### src/rtl/tablet_fill_ctrl_if.sv
// Front-panel bundle between the switch inputs and the display/scan logic.
//   set_a, set_b : digit increment buttons (levels)
//   run, pause   : batch run / freeze controls
//   set_val, cur : tablets per bottle, tablets in current bottle
//   bot_num, sum : bottles completed this batch, saturating total since reset
//   result, warning, green, red, bot_done, batch_done : status lamps/strobes
// master = panel side (drives the buttons), slave = sequencer side.
interface tablet_fill_ctrl_if #(
    parameter int SUM_W = 10
);
    logic             set_a;
    logic             set_b;
    logic             run;
    logic             pause;
    logic [6:0]       set_val;
    logic [6:0]       cur;
    logic [7:0]       bot_num;
    logic [SUM_W-1:0] sum;
    logic             result;
    logic             warning;
    logic             green;
    logic             red;
    logic             bot_done;
    logic             batch_done;

    modport master (
        output set_a, set_b, run, pause,
        input  set_val, cur, bot_num, sum, result, warning,
               green, red, bot_done, batch_done
    );

    modport slave (
        input  set_a, set_b, run, pause,
        output set_val, cur, bot_num, sum, result, warning,
               green, red, bot_done, batch_done
    );
endinterface

### src/rtl/tablet_fill_ctrl.sv
// Tablet-bottling sequencer.
//   cp  : clock, rising edge
//   rst : synchronous active-high reset
//   pnl : front-panel bundle (slave side), see tablet_fill_ctrl_if
// One FSM (IDLE/FILL/PAUSE/SWAP/DONE) with a tick divider for tablet
// dispensing, a dwell counter for the bottle swap, two independent decimal
// digits for the per-bottle setting and a saturating batch total.
module tablet_fill_ctrl #(
    parameter int TICK_DIV   = 100_000_000,
    parameter int BOT_TARGET = 18,
    parameter int SWAP_CYC   = 4,
    parameter int SUM_W      = 10
) (
    input  logic              cp,
    input  logic              rst,
    tablet_fill_ctrl_if.slave pnl
);
    localparam int DIV_W = $clog2(TICK_DIV);
    localparam int SW_W  = (SWAP_CYC > 1) ? $clog2(SWAP_CYC) : 1;

    typedef enum logic [2:0] {IDLE, FILL, PAUSE, SWAP, DONE} state_t;

    state_t           state_q, state_d;
    logic [3:0]       ones_q, ones_d, tens_q, tens_d;
    logic             a_q, b_q;
    logic [6:0]       set_val_q, set_val_d;
    logic [6:0]       cur_q, cur_d;
    logic [7:0]       bot_q, bot_d;
    logic [SUM_W-1:0] sum_q, sum_d;
    logic [DIV_W-1:0] div_q, div_d;
    logic [SW_W-1:0]  sw_q, sw_d;
    logic             bot_done_d;
    logic             result_q, warning_q, green_q, red_q, bot_done_q, batch_done_q;

    logic edge_a, edge_b, edges_ok, tick;

    assign edge_a   = pnl.set_a & ~a_q;
    assign edge_b   = pnl.set_b & ~b_q;
    assign edges_ok = (state_q == IDLE) || (state_q == PAUSE);
    assign tick     = (div_q == DIV_W'(TICK_DIV - 1));

    always_comb begin
        state_d    = state_q;
        ones_d     = ones_q;
        tens_d     = tens_q;
        cur_d      = cur_q;
        bot_d      = bot_q;
        sum_d      = sum_q;
        div_d      = div_q;
        sw_d       = sw_q;
        bot_done_d = 1'b0;

        if (edges_ok && edge_a) ones_d = (ones_q == 4'd9) ? '0 : ones_q + 4'd1;
        if (edges_ok && edge_b) tens_d = (tens_q == 4'd9) ? '0 : tens_q + 4'd1;
        set_val_d = {3'b000, tens_d} * 7'd10 + {3'b000, ones_d};

        if (!pnl.run) begin
            state_d = IDLE;
            cur_d   = '0;
            bot_d   = '0;
            div_d   = '0;
            sw_d    = '0;
        end else begin
            case (state_q)
                // start check uses the registered (pre-edge) setting
                IDLE: if (!pnl.pause && set_val_q != '0) state_d = FILL;
                FILL: begin
                    if (pnl.pause) begin
                        state_d = PAUSE;
                    end else if (tick) begin
                        div_d = '0;
                        if (cur_q >= set_val_q) begin
                            state_d    = SWAP;
                            bot_d      = bot_q + 8'd1;
                            cur_d      = '0;
                            bot_done_d = 1'b1;
                        end else begin
                            cur_d = cur_q + 7'd1;
                            if (sum_q != '1) sum_d = sum_q + SUM_W'(1);
                        end
                    end else begin
                        div_d = div_q + DIV_W'(1);
                    end
                end
                PAUSE: if (!pnl.pause) state_d = FILL;
                SWAP: begin
                    if (sw_q == SW_W'(SWAP_CYC - 1)) begin
                        sw_d    = '0;
                        div_d   = '0;
                        state_d = (bot_q == 8'(BOT_TARGET)) ? DONE : FILL;
                    end else begin
                        sw_d = sw_q + SW_W'(1);
                    end
                end
                DONE:    state_d = DONE;
                default: state_d = IDLE;
            endcase
        end
    end

    always_ff @(posedge cp) begin
        if (rst) begin
            state_q      <= IDLE;
            ones_q       <= '0;
            tens_q       <= '0;
            a_q          <= 1'b0;
            b_q          <= 1'b0;
            set_val_q    <= '0;
            cur_q        <= '0;
            bot_q        <= '0;
            sum_q        <= '0;
            div_q        <= '0;
            sw_q         <= '0;
            result_q     <= 1'b0;
            warning_q    <= 1'b0;
            green_q      <= 1'b0;
            red_q        <= 1'b1;
            bot_done_q   <= 1'b0;
            batch_done_q <= 1'b0;
        end else begin
            state_q      <= state_d;
            ones_q       <= ones_d;
            tens_q       <= tens_d;
            a_q          <= pnl.set_a;
            b_q          <= pnl.set_b;
            set_val_q    <= set_val_d;
            cur_q        <= cur_d;
            bot_q        <= bot_d;
            sum_q        <= sum_d;
            div_q        <= div_d;
            sw_q         <= sw_d;
            // compare flags are taken from the registered values, one cycle behind
            result_q     <= (cur_q == set_val_q) && (set_val_q != '0);
            warning_q    <= (cur_q > set_val_q);
            green_q      <= (state_d == FILL) || (state_d == SWAP);
            red_q        <= !((state_d == FILL) || (state_d == SWAP));
            bot_done_q   <= bot_done_d;
            batch_done_q <= (state_d == DONE);
        end
    end

    assign pnl.set_val    = set_val_q;
    assign pnl.cur        = cur_q;
    assign pnl.bot_num    = bot_q;
    assign pnl.sum        = sum_q;
    assign pnl.result     = result_q;
    assign pnl.warning    = warning_q;
    assign pnl.green      = green_q;
    assign pnl.red        = red_q;
    assign pnl.bot_done   = bot_done_q;
    assign pnl.batch_done = batch_done_q;
endmodule
### src/flat_wrapper.sv
// flat-port wrapper written by rule: the top's interface ports become plain ports
module tablet_fill_ctrl_flat 
#(
    parameter int TICK_DIV   = 100_000_000,
    parameter int BOT_TARGET = 18,
    parameter int SWAP_CYC   = 4,
    parameter int SUM_W      = 10
)
  (cp, rst, pnl_set_a, pnl_set_b, pnl_run, pnl_pause, pnl_set_val, pnl_cur, pnl_bot_num, pnl_sum, pnl_result, pnl_warning, pnl_green, pnl_red, pnl_bot_done, pnl_batch_done);
  tablet_fill_ctrl_if #(.SUM_W(SUM_W)) pnl_i ();
  input  logic cp;
  input  logic rst;
  input wire logic [$bits(pnl_i.set_a)-1:0] pnl_set_a;
  input wire logic [$bits(pnl_i.set_b)-1:0] pnl_set_b;
  input wire logic [$bits(pnl_i.run)-1:0] pnl_run;
  input wire logic [$bits(pnl_i.pause)-1:0] pnl_pause;
  output wire logic [$bits(pnl_i.set_val)-1:0] pnl_set_val;
  output wire logic [$bits(pnl_i.cur)-1:0] pnl_cur;
  output wire logic [$bits(pnl_i.bot_num)-1:0] pnl_bot_num;
  output wire logic [$bits(pnl_i.sum)-1:0] pnl_sum;
  output wire logic [$bits(pnl_i.result)-1:0] pnl_result;
  output wire logic [$bits(pnl_i.warning)-1:0] pnl_warning;
  output wire logic [$bits(pnl_i.green)-1:0] pnl_green;
  output wire logic [$bits(pnl_i.red)-1:0] pnl_red;
  output wire logic [$bits(pnl_i.bot_done)-1:0] pnl_bot_done;
  output wire logic [$bits(pnl_i.batch_done)-1:0] pnl_batch_done;
  assign pnl_i.set_a = pnl_set_a;
  assign pnl_i.set_b = pnl_set_b;
  assign pnl_i.run = pnl_run;
  assign pnl_i.pause = pnl_pause;
  assign pnl_set_val = pnl_i.set_val;
  assign pnl_cur = pnl_i.cur;
  assign pnl_bot_num = pnl_i.bot_num;
  assign pnl_sum = pnl_i.sum;
  assign pnl_result = pnl_i.result;
  assign pnl_warning = pnl_i.warning;
  assign pnl_green = pnl_i.green;
  assign pnl_red = pnl_i.red;
  assign pnl_bot_done = pnl_i.bot_done;
  assign pnl_batch_done = pnl_i.batch_done;
  tablet_fill_ctrl #(.TICK_DIV(TICK_DIV), .BOT_TARGET(BOT_TARGET), .SWAP_CYC(SWAP_CYC), .SUM_W(SUM_W)) u_core (.cp(cp), .rst(rst), .pnl(pnl_i));
endmodule
### config.mk
export PLATFORM = asap7
export DESIGN_NAME = tablet_fill_ctrl_flat
export DESIGN_NICKNAME = d
export VERILOG_FILES = /design/src/rtl/tablet_fill_ctrl_if.sv /design/src/rtl/tablet_fill_ctrl.sv /design/src/flat_wrapper.sv
export SDC_FILE = /design/constraint.sdc
export NUM_CORES = 1
export LEC_CHECK = 0
export BUFFER_PORTS_ARGS = -buffer_cell BUFx4_ASAP7_75t_R
export CORE_ASPECT_RATIO = 1.75
export CORE_MARGIN = 1.2
export CORE_UTILIZATION = 25
export CORNER = TC
export DETAILED_ROUTE_END_ITERATION = 10
export GPL_TIMING_DRIVEN = 1
export PLACE_DENSITY = 0.38
export SKIP_CTS_REPAIR_TIMING = 1
export SLEW_MARGIN = 5
export SYNTH_ARGS = -nofsm -noshare
export SYNTH_HDL_FRONTEND = slang
export SYNTH_SLANG_ARGS = --single-unit
### constraint.sdc
# times in ps, capacitances in fF
create_clock -name cp -period 400 [get_ports cp]
set_clock_uncertainty 10 [all_clocks]
set_input_delay 20 -clock cp [delete_from_list [all_inputs] [get_ports cp]]
set_output_delay 20 -clock cp [all_outputs]
set_load 2 [all_outputs]
# Yosys cells after proc, flatten, opt, wreduce, memory -nomap -nowiden
# Index checks and enable logic that the tools add are counted.
[word_totals]
in_bits = 6
ff_bits = 80
[classes]
add_sub_neg = 8
mul = 1
mux = 20
magnitude_cmp = 2
reduce_logical = 17
n_eq_ne = 16
bitwise = 9
[ops]
columns = ["cell", "count"]
rows = [
  ["$mux W27", 3],
  ["$pmux W27 S2", 1],
  ["$add A27 B1 Y27 const B", 1],
  ["$eq A27 B27 Y1 const B", 1],
  ["$mux W3", 8],
  ["$mux W4", 4],
  ["$pmux W3 S5", 1],
  ["$add A10 B1 Y10 const B", 1],
  ["$ne A10 B10 Y1 const B", 1],
  ["$eq A3 B2 Y1 const B", 3],
  ["$add A4 B1 Y4 const B", 2],
  ["$add A8 B1 Y8 const B", 1],
  ["$eq A4 B4 Y1 const B", 2],
  ["$eq A8 B5 Y1 const B", 1],
  ["$add A7 B1 Y7 const B", 1],
  ["$add A7 B4 Y7", 1],
  ["$eq A7 B7 Y1", 1],
  ["$ge A7 B7 Y1", 1],
  ["$gt A7 B7 Y1", 1],
  ["$mux W7", 1],
  ["$not A1 Y1", 7],
  ["$reduce_bool A7 Y1", 1],
  ["$eq A3 B1 Y1 const B", 2],
  ["$eq A3 B3 Y1 const B", 2],
  ["18 further kinds", 25],
]

# Depth between registers and ports, before layout
# Gate-level depths: netlist of run 1.
[depth]
depth_word = 9
mapped_depth = 11

# Worst setup path before layout of run 1
# Ideal clock, no wire load.
[synth_path]
kind = "reg-to-reg"
startpoint = "reg, netlist name u_core.pnl.green"
endpoint = "reg u_core.set_val_q[5], in the netlist u_core.pnl.set_val[5]"
setup_ps = 17.2
path_stages_with_launch = 12
setup_slack_ps = 13.6
arrival_time_ps = 359.2
cell_sequence = "DFFHQNx1 > BUFx6f > AND4x1 > BUFx6f > AND2x2 > NOR2x1 > AO21x1 > FAx1 > AOI211x1 > OA21x2 > XOR2x2 > AND2x2"
[synth_rtl]
columns = ["element", "line", "text"]
rows = [
  ["end signal, assigned", "tablet_fill_ctrl.sv:126", "set_val_q <= set_val_d;"],
  ["end, declared", "tablet_fill_ctrl.sv:26", "logic [6:0] set_val_q, set_val_d;"],
]

==> flow_metrics.env, run 1 <==
export IMPL_run_status="finished clean"
export IMPL_wire_length_of_the_first_global_routing_pass_mm=2.38
export IMPL_pin_count=44
export IMPL_fin_cells=733
export IMPL_finalHoldViolations=0
export IMPL_tritoncts="done"
export IMPL_die_area_um2=339
export IMPL_place_detailed_hpwl_mm=1.23
export IMPL_drc=0
export IMPL_synthTopCellsByCount="77 x DFFHQNx1_ASAP7_75t_R, 70 x INVx1_ASAP7_75t_R, 50 x AND3x1_ASAP7_75t_R, 30 x AND2x2_ASAP7_75t_R, 28 x AO21x1_ASAP7_75t_R"
export IMPL_final_core_utilization_pct=30.2
export IMPL_globalRouteTotalUtil_pct=5.72
export IMPL_yosys_register_bits=77
export IMPL_setup_total_negative_slack_ps=0
export IMPL_ys_async_sr_fraction_pct=0
export IMPL_syn_num_nets=522
export IMPL_num_vias=4656
export IMPL_global_route_usage_m4_pct=1.70
export IMPL_timing_setup_critical_path_class="flip-flop to flip-flop"
export IMPL_max_vdd_ir_drop_uv=1910
export IMPL_max_slew_margin_rel_pct=64.6
export IMPL_netlist_top_cells_area="DFFHQNx1_ASAP7_75t_R 35%, AND3x1_ASAP7_75t_R 6.9%, INVx1_ASAP7_75t_R 4.8%, AND2x2_ASAP7_75t_R 4.1%, AO21x1_ASAP7_75t_R 3.9%"
export IMPL_clock_path_buffers=2
export IMPL_cts_inserted_buffers=9
export IMPL_synth_area_per_cell_um2=0.124
export IMPL_gr_total_overflow=0
export IMPL_global_route_peak_usage_layer="M3"
export IMPL_synthToLayoutAreaGrowth_pct=18.4
export IMPL_placeable_core_region_um2=249
export IMPL_final_period_utilization_pct=90.4
export IMPL_p_leak_nw=72.3
export IMPL_floorplan_die_height_um=23.5
export IMPL_placed_cells_incl_taps=704
export IMPL_post_layout_total_power_mw=0.495
export IMPL_clkTransAtPathRegs_ps=25
export IMPL_clk_root_buf="BUFx4_ASAP7_75t_R"
export IMPL_buffer_ports_inserted=43
export IMPL_placement_rows=77
export IMPL_timing_critical_path_from_type="flip-flop"
export IMPL_clock_sinks=77
export IMPL_synth_ff_type="DFFHQNx1_ASAP7_75t_R"
export IMPL_crit_required_ps=445
export IMPL_final_layout_size_suffix_gt1_share_pct=31.8
export IMPL_ff2ff_path_depth=9
export IMPL_placed_area_um2=71.9
export IMPL_cp_max_fo=7
export IMPL_mappedNetlistArea_um2=63.5
export IMPL_timing_max_cap_violations=0
export IMPL_whs_path_depth=5
export IMPL_postSynthCellCount=514
export IMPL_diodes=0
export IMPL_power_density_mw_per_mm2=6580
export IMPL_via_count_of_the_first_global_routing_pass=4490
export IMPL_synthDominantAreaCellType="DFFHQNx1_ASAP7_75t_R"
export IMPL_top_count_cell_post_synth="DFFHQNx1_ASAP7_75t_R"
export IMPL_synth_yosys_seq_area_share_pct=35.4
export IMPL_initial_core_util_pct=25.5
export IMPL_design_final_nets=582
export IMPL_grt_use_m3_pct=13.5
export IMPL_rsz0062_at_grt="false"
export IMPL_m2_layer_usage_reported_by_global_route_pct=10.2
export IMPL_grt_max_degree=25
export IMPL_timing_final_max_slew_violations=0
export IMPL_cp_data_arrival_time_ps=407
export IMPL_slew_at_the_pin_with_the_worst_max_slew_slack_ps=113
export IMPL_post_route_worst_setup_slack_ps=38.5
export IMPL_timing_critical_path_to_type="flip-flop"
export IMPL_hold_path_class="primary input to flip-flop"
export IMPL_fin_hold_ws_ps=8.13
export IMPL_ys_warn_count=1
export IMPL_finalSetupViolCount=0
export IMPL_floorplan_die_width_um=14.4
export IMPL_post_drt_wl_per_cell_um=2.15
export IMPL_fillers=1227
export IMPL_finalWirelength_mm=1.57
export IMPL_detailedPlace_worstSlack_ps=36.8
export IMPL_final_area_um2=75.2
export IMPL_insertion_delay_ps=67
export IMPL_postRouteAntennaNets=0
export IMPL_detail_route_first_pass_iterations=2
export IMPL_synth_cell_type_count=38
export IMPL_drt_iter0_drc=43
export IMPL_period_needed_ps=362
export IMPL_finalWeightedCongestion=0.514
export IMPL_cts_htree_levels=3
export IMPL_routed_via_density=6.35
export IMPL_synth_top_cell_area_share_pct=35.4
export IMPL_maximum_frequency_from_static_timing_analysis_ghz=2.77
## registers in the layout (all words and copies together) (netlist names), 2 cells and up
register / count
u_core.pnl.set_val: 7
u_core.ones_q: 3
u_core.pnl.cur: 7
u_core.pnl.sum: 10
u_core.sw_q: 2
u_core.tens_q: 4
u_core.div_q: 27
u_core.pnl.bot_num: 8
## kinds of logic after synthesis
kind of cell               after synthesis  synth area share, %
AOI/OAI and AO/OA                       92                 15.8
xor gates and xnor gates                23                 5.86
adders and majority gates                3                0.850
buffers and inverters                   93                 7.74
DFF                                     77                 35.4
and+or+nand+nor                        226                 34.4
## power by group
part	switching (mW)	leakage, nW	internal [mW]
Sequential	0.00359	16.9	0.232
Clock	0.0844	3.22	0.114
Combinational	0.0342	52.1	0.0267
Total	0.122	72.3	0.373
## placed cells by master, fill, tap and decap left out, types with 17 or more instances in the layout
master,count
OR4x1_ASAP7_75t_R,18
AO21x1_ASAP7_75t_R,28
DFFHQNx1_ASAP7_75t_R,77
AND2x2_ASAP7_75t_R,30
INVx1_ASAP7_75t_R,70
OR3x1_ASAP7_75t_R,20
OA21x2_ASAP7_75t_R,17
NOR2x1_ASAP7_75t_R,27
AND3x1_ASAP7_75t_R,50
BUFx4_ASAP7_75t_R,52
NAND2x1_ASAP7_75t_R,25
## worst paths after layout
path	slack [ps]	startpoint	end
worst max-delay path	38	u_core.pnl.green	u_core.pnl.set_val[5]
worst min-delay path	8	rst	u_core.pnl.warning
worst max register to register	38	u_core.pnl.green	u_core.pnl.set_val[5]
worst min register to register	48	u_core.pnl.sum[4]	u_core.pnl.sum[4]
## critical path: stages, from the launching register on
cell and delay, ps:
DFFHQNx1_ASAP7_75t_R 62, AND4x1_ASAP7_75t_R 38, AND2x2_ASAP7_75t_R 36, NOR2x1_ASAP7_75t_R 14, AO21x1_ASAP7_75t_R 34, FAx1_ASAP7_75t_R 45
AOI211x1_ASAP7_75t_R 30, OA21x2_ASAP7_75t_R 30, XOR2x2_ASAP7_75t_R 32, AND2x2_ASAP7_75t_R 19
## area by class of cell
type	instances	area, µm²	area share, %
inverters	73	3.27	4.34
flip-flops and latches	77	22.5	29.9
well taps	154	4.49	5.97
multi-input cells	344	36.1	48.1
repair buffers	69	6.47	8.61
clock buffers	16	2.38	3.16
## routing by layer
metal | share of wire (%) | wire length (µm)
M2 | 35 | 550
M7 | 0 | 0
M5 | 3.0 | 48
M4 | 4.6 | 73
M3 | 57 | 902
M6 | 0 | 0
No activity file was read; power rests on OpenSTA's default activity.
==> run 2, diff against run 1 <==
--- a/config.mk
+++ b/config.mk
@@ -13,6 +13,7 @@
 export DETAILED_ROUTE_END_ITERATION = 10
 export GPL_TIMING_DRIVEN = 1
 export PLACE_DENSITY = 0.38
+export RECOVER_POWER = 25
 export SKIP_CTS_REPAIR_TIMING = 1
 export SLEW_MARGIN = 5
 export SYNTH_ARGS = -nofsm -noshare
==> constraint.sdc (replaced) <==
# times in ps, capacitances in fF
create_clock -name cp -period 410 [get_ports cp]
set_clock_uncertainty 10 [all_clocks]
set_input_delay 20.5 -clock cp [delete_from_list [all_inputs] [get_ports cp]]
set_output_delay 20.5 -clock cp [all_outputs]
set_load 2 [all_outputs]
==> run 2 against run 1 <==
  * Combinational power shrank 4.9%
  * Wire length shrank 2.0%
  * Utilization decreased by 0.49 points
  * Flip-flop and latch count unchanged
  * Register-to-register slack got worse by 3 ps
  * Largest power group unchanged
==> flow_metrics.env, run 2 (same netlist as run 1, synthesis figures left out) <==
export IMPL_power_switching_mw=0.123
export IMPL_timing_max_cap_violations=0
export IMPL_max_vdd_ir_drop_uv=1240
export IMPL_cts_inserted_buffers=9
export IMPL_globalRouteTotalUtil_pct=5.59
export IMPL_most_common_cell_after_layout_fill_and_taps_aside="DFFHQNx1_ASAP7_75t_R"
export IMPL_place_detailed_hpwl_mm=1.20
export IMPL_clock_sinks=77
export IMPL_placement_rows=77
export IMPL_synthToLayoutAreaGrowth_pct=16.5
export IMPL_crit_top_cell="AND2x2_ASAP7_75t_R"
export IMPL_critPathSlowestCell="DFFHQNx1_ASAP7_75t_R"
export IMPL_finalHoldViolations=0
export IMPL_drt_iter0_drc=58
export IMPL_finalWeightedCongestion=0.531
export IMPL_max_slew_margin_rel_pct=61.2
export IMPL_rsz0062_at_grt="false"
export IMPL_slew_at_the_pin_with_the_worst_max_slew_slack_ps=124
export IMPL_timing_final_max_slew_violations=0
export IMPL_routed_via_density=6.33
export IMPL_crit_buf_inv=1
export IMPL_finalSetupViolCount=0
export IMPL_final_period_utilization_pct=91.4
export IMPL_largest_register_ff_count=27
export IMPL_floorplan_die_height_um=23.5
export IMPL_power_internal_mw=0.303
export IMPL_cts_htree_levels=3
export IMPL_maximum_frequency_from_static_timing_analysis_ghz=2.67
export IMPL_layout_cells_most_common_list="77 x DFFHQNx1_ASAP7_75t_R, 70 x INVx1_ASAP7_75t_R, 52 x BUFx4_ASAP7_75t_R, 50 x AND3x1_ASAP7_75t_R, 30 x AND2x2_ASAP7_75t_R"
export IMPL_crit_required_ps=455
export IMPL_placeable_core_region_um2=249
export IMPL_cp_data_arrival_time_ps=420
export IMPL_die_area_um2=339
export IMPL_sequentialPowerShare_pct=53.8
export IMPL_gr_total_overflow=0
export IMPL_design_final_nets=578
export IMPL_via_count_of_the_first_global_routing_pass=4517
export IMPL_timing_critical_path_from_type="flip-flop"
export IMPL_diodes=0
export IMPL_clkTransAtPathRegs_ps=27
export IMPL_tritoncts="done"
export IMPL_hold_path_class="primary input to flip-flop"
export IMPL_initial_core_util_pct=25.5
export IMPL_postRouteAntennaNets=0
export IMPL_finalWirelength_mm=1.54
export IMPL_critPathTopFamily="compound AO/OA/AOI/OAI gates"
export IMPL_p_leak_nw=70.1
export IMPL_setup_total_negative_slack_ps=0
export IMPL_max_flop_register="u_core.div_q"
export IMPL_post_drt_wl_per_cell_um=2.12
export IMPL_detailedPlace_worstSlack_ps=35.2
export IMPL_drc=0
export IMPL_timing_critical_path_to_type="flip-flop"
export IMPL_post_route_worst_setup_slack_ps=35.2
export IMPL_grt_max_degree=25
export IMPL_insertion_delay_ps=68
export IMPL_pin_count=44
export IMPL_floorplan_die_width_um=14.4
export IMPL_clock_path_buffers=2
export IMPL_num_vias=4613
export IMPL_wire_length_of_the_first_global_routing_pass_mm=2.36
export IMPL_cp_slowest_stage_delay_ps=70
export IMPL_switching_share_pct=28.9
export IMPL_final_layout_size_suffix_gt1_share_pct=31.3
export IMPL_buffer_ports_inserted=43
export IMPL_power_density_mw_per_mm2=5770
export IMPL_share_clk_of_total_power_pct=32.6
export IMPL_detail_route_first_pass_iterations=3
export IMPL_share_comb_of_total_power_pct=13.6
export IMPL_period_needed_ps=375
export IMPL_clk_root_buf="BUFx4_ASAP7_75t_R"
export IMPL_timing_setup_critical_path_class="flip-flop to flip-flop"
export IMPL_cp_max_fo=7
export IMPL_run_status="finished clean"
export IMPL_cells_along_the_critical_path="INVx1 > AND2x2 > NOR2x1 > AO21x1 > FAx1 > AOI211x1 > OA21x2 > XOR2x2 > AND2x2"
## run 2: changes by cell type in the layout (fill, tap and decap cells not counted)
| cell | previous run | this run |
|---|---|---|
| BUFx2_ASAP7_75t_R | 15 | 16 |
| BUFx4f_ASAP7_75t_R | 2 | 1 |
| BUFx3_ASAP7_75t_R | 13 | 7 |
| BUFx24_ASAP7_75t_R | 2 | 0 |
| INVx5_ASAP7_75t_R | 0 | 2 |
| BUFx10_ASAP7_75t_R | 1 | 0 |
| INVx3_ASAP7_75t_R | 0 | 3 |
## run 2: per-stage QoR
stage	instances	utilization, %	hold slack [ps]	instance area [µm²]	power, mW
floorplan	514	-	17.5	63.5	0.285
global placement	701	28.7	43.4	71.6	0.296
detailed placement	701	28.7	43.7	71.6	0.296
CTS	717	29.3	-34.8	73.1	0.430
global route	729	29.7	5.58	74.0	0.440
finish	729	29.7	8.64	74.0	0.427
## run 2: final timing paths
check / from / end / slack, ps / depth (start not counted)
setup / recovery: u_core.tens_q[0] / u_core.pnl.set_val[5] / 35 / 9
hold / removal: rst / u_core.pnl.warning / 9 / 5
setup reg to reg: u_core.tens_q[0] / u_core.pnl.set_val[5] / 35 / 9
hold reg to reg: u_core.pnl.sum[4] / u_core.pnl.sum[4] / 48 / 1
## run 2: worst reg2reg max path: stages, from the launching register on
cell	delay (ps)
DFFHQNx1_ASAP7_75t_R	70
INVx1_ASAP7_75t_R	38
AND2x2_ASAP7_75t_R	40
NOR2x1_ASAP7_75t_R	14
AO21x1_ASAP7_75t_R	33
FAx1_ASAP7_75t_R	45
AOI211x1_ASAP7_75t_R	31
OA21x2_ASAP7_75t_R	30
XOR2x2_ASAP7_75t_R	33
AND2x2_ASAP7_75t_R	19
## run 2: layout make-up
class / count / area [µm²]
clock buffer: 11 / 1.11
timing repair buffer: 65 / 6.09
fill: 1217 / 175
clock inverter: 5 / 0.423
sequential: 77 / 22.5
multi-input combinational: 344 / 36.1
inverter: 73 / 3.27
tap: 154 / 4.49
## run 2: power groups by stage
| stage | logic [mW] | clock network [mW] | registers (mW) |
|---|---|---|---|
| after floorplan | 0.0474 | 0 | 0.238 |
| after CTS | 0.0572 | 0.143 | 0.229 |
| after detailed placement | 0.0570 | 0 | 0.239 |
| final | 0.0580 | 0.139 | 0.229 |
| after global routing | 0.0613 | 0.149 | 0.230 |
| after global placement | 0.0571 | 0 | 0.239 |
## run 2: routing by layer
layer	track usage, %	wire length (µm)
M3	13.3	878
M5	1.89	44
M4	1.60	73
M2	10.1	546
M7	0	0
M6	0	0
==> run 3, diff against run 2 <==
--- a/config.mk
+++ b/config.mk
@@ -10,10 +10,9 @@
 export CORE_MARGIN = 1.2
 export CORE_UTILIZATION = 25
 export CORNER = TC
+export CTS_BUF_LIST = BUFx2_ASAP7_75t_R
 export DETAILED_ROUTE_END_ITERATION = 10
-export GPL_TIMING_DRIVEN = 1
 export PLACE_DENSITY = 0.38
-export RECOVER_POWER = 25
 export SKIP_CTS_REPAIR_TIMING = 1
 export SLEW_MARGIN = 5
 export SYNTH_ARGS = -nofsm -noshare
==> run 3 against run 2 <==
  * Final cell count stayed put
  * Setup slack worse by 4.7 ps
  * Total power is 5.2% lower
  * Utilization is 0.11 points lower
  * Die area stayed put
  * Clock-buffer cell count is 1 lower
  * Flip-flop and latch count stayed put
  * Sequential power hardly changed
  * Non-clock buffer count stayed put
  * Sequential share of layout area is 0.11 points higher
  * Largest cell class unchanged
  * Highest routed layer unchanged
==> flow_metrics.env, run 3 (same netlist as run 1, synthesis figures left out) <==
export IMPL_largest_register_ff_count=27
export IMPL_switching_share_pct=30.4
export IMPL_diodes=0
export IMPL_timing_critical_path_to_type="flip-flop"
export IMPL_drc=0
export IMPL_buffer_ports_inserted=43
export IMPL_power_density_mw_per_mm2=5490
export IMPL_timing_critical_path_from_type="flip-flop"
export IMPL_critPathTopFamily="compound AO/OA/AOI/OAI gates"
export IMPL_regToRegStartpoint="u_core.tens_q[0]"
export IMPL_cp_data_arrival_time_ps=429
export IMPL_layout_cells_most_common_list="77 x DFFHQNx1_ASAP7_75t_R, 70 x INVx1_ASAP7_75t_R, 50 x AND3x1_ASAP7_75t_R, 43 x BUFx4_ASAP7_75t_R, 30 x AND2x2_ASAP7_75t_R"
export IMPL_max_slew_margin_rel_pct=61.4
export IMPL_cts_htree_levels=3
export IMPL_gr_total_overflow=0
export IMPL_placeable_core_region_um2=249
export IMPL_rsz0062_at_grt="false"
export IMPL_via_count_of_the_first_global_routing_pass=4515
export IMPL_share_clk_of_total_power_pct=29.1
export IMPL_tritoncts="done"
export IMPL_timing_hold_worst_endpoint="u_core.pnl.bot_num[7]"
export IMPL_clkTransAtPathRegs_ps=44
export IMPL_detailedPlace_worstSlack_ps=35.2
export IMPL_finalSetupViolCount=0
export IMPL_route_layer_m2_wl_um=543
export IMPL_setup_total_negative_slack_ps=0
export IMPL_most_common_cell_after_layout_fill_and_taps_aside="DFFHQNx1_ASAP7_75t_R"
export IMPL_hold_path_class="primary input to flip-flop"
export IMPL_max_vdd_ir_drop_uv=1110
export IMPL_period_needed_ps=379
export IMPL_critPathSlowestCell="DFFHQNx1_ASAP7_75t_R"
export IMPL_p_leak_nw=69.8
export IMPL_fillers=1218
export IMPL_cp_max_fo=7
export IMPL_crit_top_cell="AND2x2_ASAP7_75t_R"
export IMPL_cp_slowest_stage_delay_ps=74
export IMPL_sequentialPowerShare_pct=56.5
export IMPL_final_layout_size_suffix_gt1_share_pct=31.3
export IMPL_finalWirelength_mm=1.54
export IMPL_floorplan_die_height_um=23.5
export IMPL_post_route_worst_setup_slack_ps=30.6
export IMPL_globalRouteTotalUtil_pct=5.59
export IMPL_power_switching_mw=0.123
export IMPL_final_period_utilization_pct=92.5
export IMPL_initial_core_util_pct=25.5
export IMPL_placement_rows=77
export IMPL_clock_path_buffers=2
export IMPL_finalHoldViolations=0
export IMPL_drt_iter0_drc=52
export IMPL_crit_required_ps=459
export IMPL_wire_length_of_the_first_global_routing_pass_mm=2.36
export IMPL_routed_via_density=6.27
export IMPL_postRouteAntennaNets=0
export IMPL_clock_sinks=77
export IMPL_floorplan_die_width_um=14.4
export IMPL_pin_count=44
export IMPL_maximum_frequency_from_static_timing_analysis_ghz=2.64
export IMPL_post_drt_wl_per_cell_um=2.11
export IMPL_detail_route_first_pass_iterations=3
export IMPL_ff2ff_setup_slack_ps=31
export IMPL_timing_max_cap_violations=0
export IMPL_route_m3_wl_um=876
export IMPL_power_internal_mw=0.281
export IMPL_ff2ff_path_depth=9
export IMPL_slew_at_the_pin_with_the_worst_max_slew_slack_ps=123
export IMPL_max_flop_register="u_core.div_q"
export IMPL_place_detailed_hpwl_mm=1.20
export IMPL_finalWeightedCongestion=0.531
export IMPL_grt_max_degree=25
export IMPL_clk_root_buf="BUFx2_ASAP7_75t_R"
export IMPL_insertion_delay_ps=72
export IMPL_cts_inserted_buffers=9
export IMPL_cells_along_the_critical_path="INVx1 > AND2x2 > NOR2x1 > AO21x1 > FAx1 > AOI211x1 > OA21x2 > XOR2x2 > AND2x2"
export IMPL_run_status="finished clean"
export IMPL_timing_final_max_slew_violations=0
export IMPL_whs_path_depth=4
export IMPL_synthToLayoutAreaGrowth_pct=16.1
export IMPL_m4_wirelength_um=75
export IMPL_cp_depth=9
export IMPL_timing_setup_critical_path_class="flip-flop to flip-flop"
export IMPL_design_final_nets=578
export IMPL_share_comb_of_total_power_pct=14.3
export IMPL_num_vias=4574
export IMPL_rr_endpoint="u_core.pnl.set_val[5]"
export IMPL_die_area_um2=339
export IMPL_crit_buf_inv=1
export IMPL_hold_path_startpoint="pnl_run"
-- run 3: changes by cell type in the layout (fill, tap and decap cells not counted) --
cell                delta
INVx2_ASAP7_75t_R      +1
BUFx3_ASAP7_75t_R      +3
BUFx4_ASAP7_75t_R      -9
BUFx4f_ASAP7_75t_R     -1
BUFx2_ASAP7_75t_R      +6
-- run 3: per-stage QoR --
| stage | power (mW) | std cells | hold slack (ps) | cell area [µm²] | utilization, % |
|---|---|---|---|---|---|
| after global placement | 0.296 | 701 | 43.4 | 71.6 | 28.7 |
| after CTS | 0.408 | 717 | -46.3 | 72.8 | 29.2 |
| after detailed placement | 0.296 | 701 | 43.7 | 71.6 | 28.7 |
| after global routing | 0.418 | 729 | 0.842 | 73.7 | 29.6 |
| after floorplan | 0.285 | 514 | 17.5 | 63.5 | - |
| final | 0.404 | 729 | 6.45 | 73.7 | 29.6 |
-- run 3: power by group through the flow --
stage	registers, mW	logic (mW)	clock network (mW)
final	0.229	0.0580	0.118
after global routing	0.229	0.0613	0.128
after CTS	0.229	0.0572	0.122
after detailed placement	0.239	0.0570	0
after global placement	0.239	0.0571	0
after floorplan	0.238	0.0474	0
-- run 3: worst max path at each step --
stage	start	endpoint	slack, ps
final	u_core.tens_q[0]	u_core.pnl.set_val[5]	31
after global routing	u_core.pnl.green	u_core.pnl.set_val[5]	15
after CTS	u_core.pnl.green	u_core.pnl.set_val[5]	29
after detailed placement	u_core.tens_q[0]	u_core.pnl.set_val[5]	35
after global placement	u_core.pnl.batch_done	u_core.pnl.set_val[5]	41
after floorplan	u_core.pnl.green	u_core.pnl.set_val[5]	24
-- run 3: final cells by class --
type	instances	area, µm²	share of cell area [%]
clock buffers	10	0.729	0.989
multi-input cells	344	36.1	49.0
clock inverters	6	0.481	0.653
flip-flops and latches	77	22.5	30.5
inverters	73	3.27	4.43
repair buffers	65	6.14	8.33
well taps	154	4.49	6.09
-- run 3: per-layer routing --
layer / share of wire, % / up-vias / track usage, %
M1: - / 1886 / -
M2: 35 / 2499 / 10.1
M3: 57 / 147 / 13.3
M4: 4.9 / 42 / 1.60
M5: 3.0 / 0 / 1.92
M6: 0 / 0 / 0
M7: 0 / - / 0
-- run 3: worst min-delay path: stages --
cell,delay [ps]
BUFx2_ASAP7_75t_R,15
BUFx4_ASAP7_75t_R,32
AND3x1_ASAP7_75t_R,21
AO21x1_ASAP7_75t_R,19
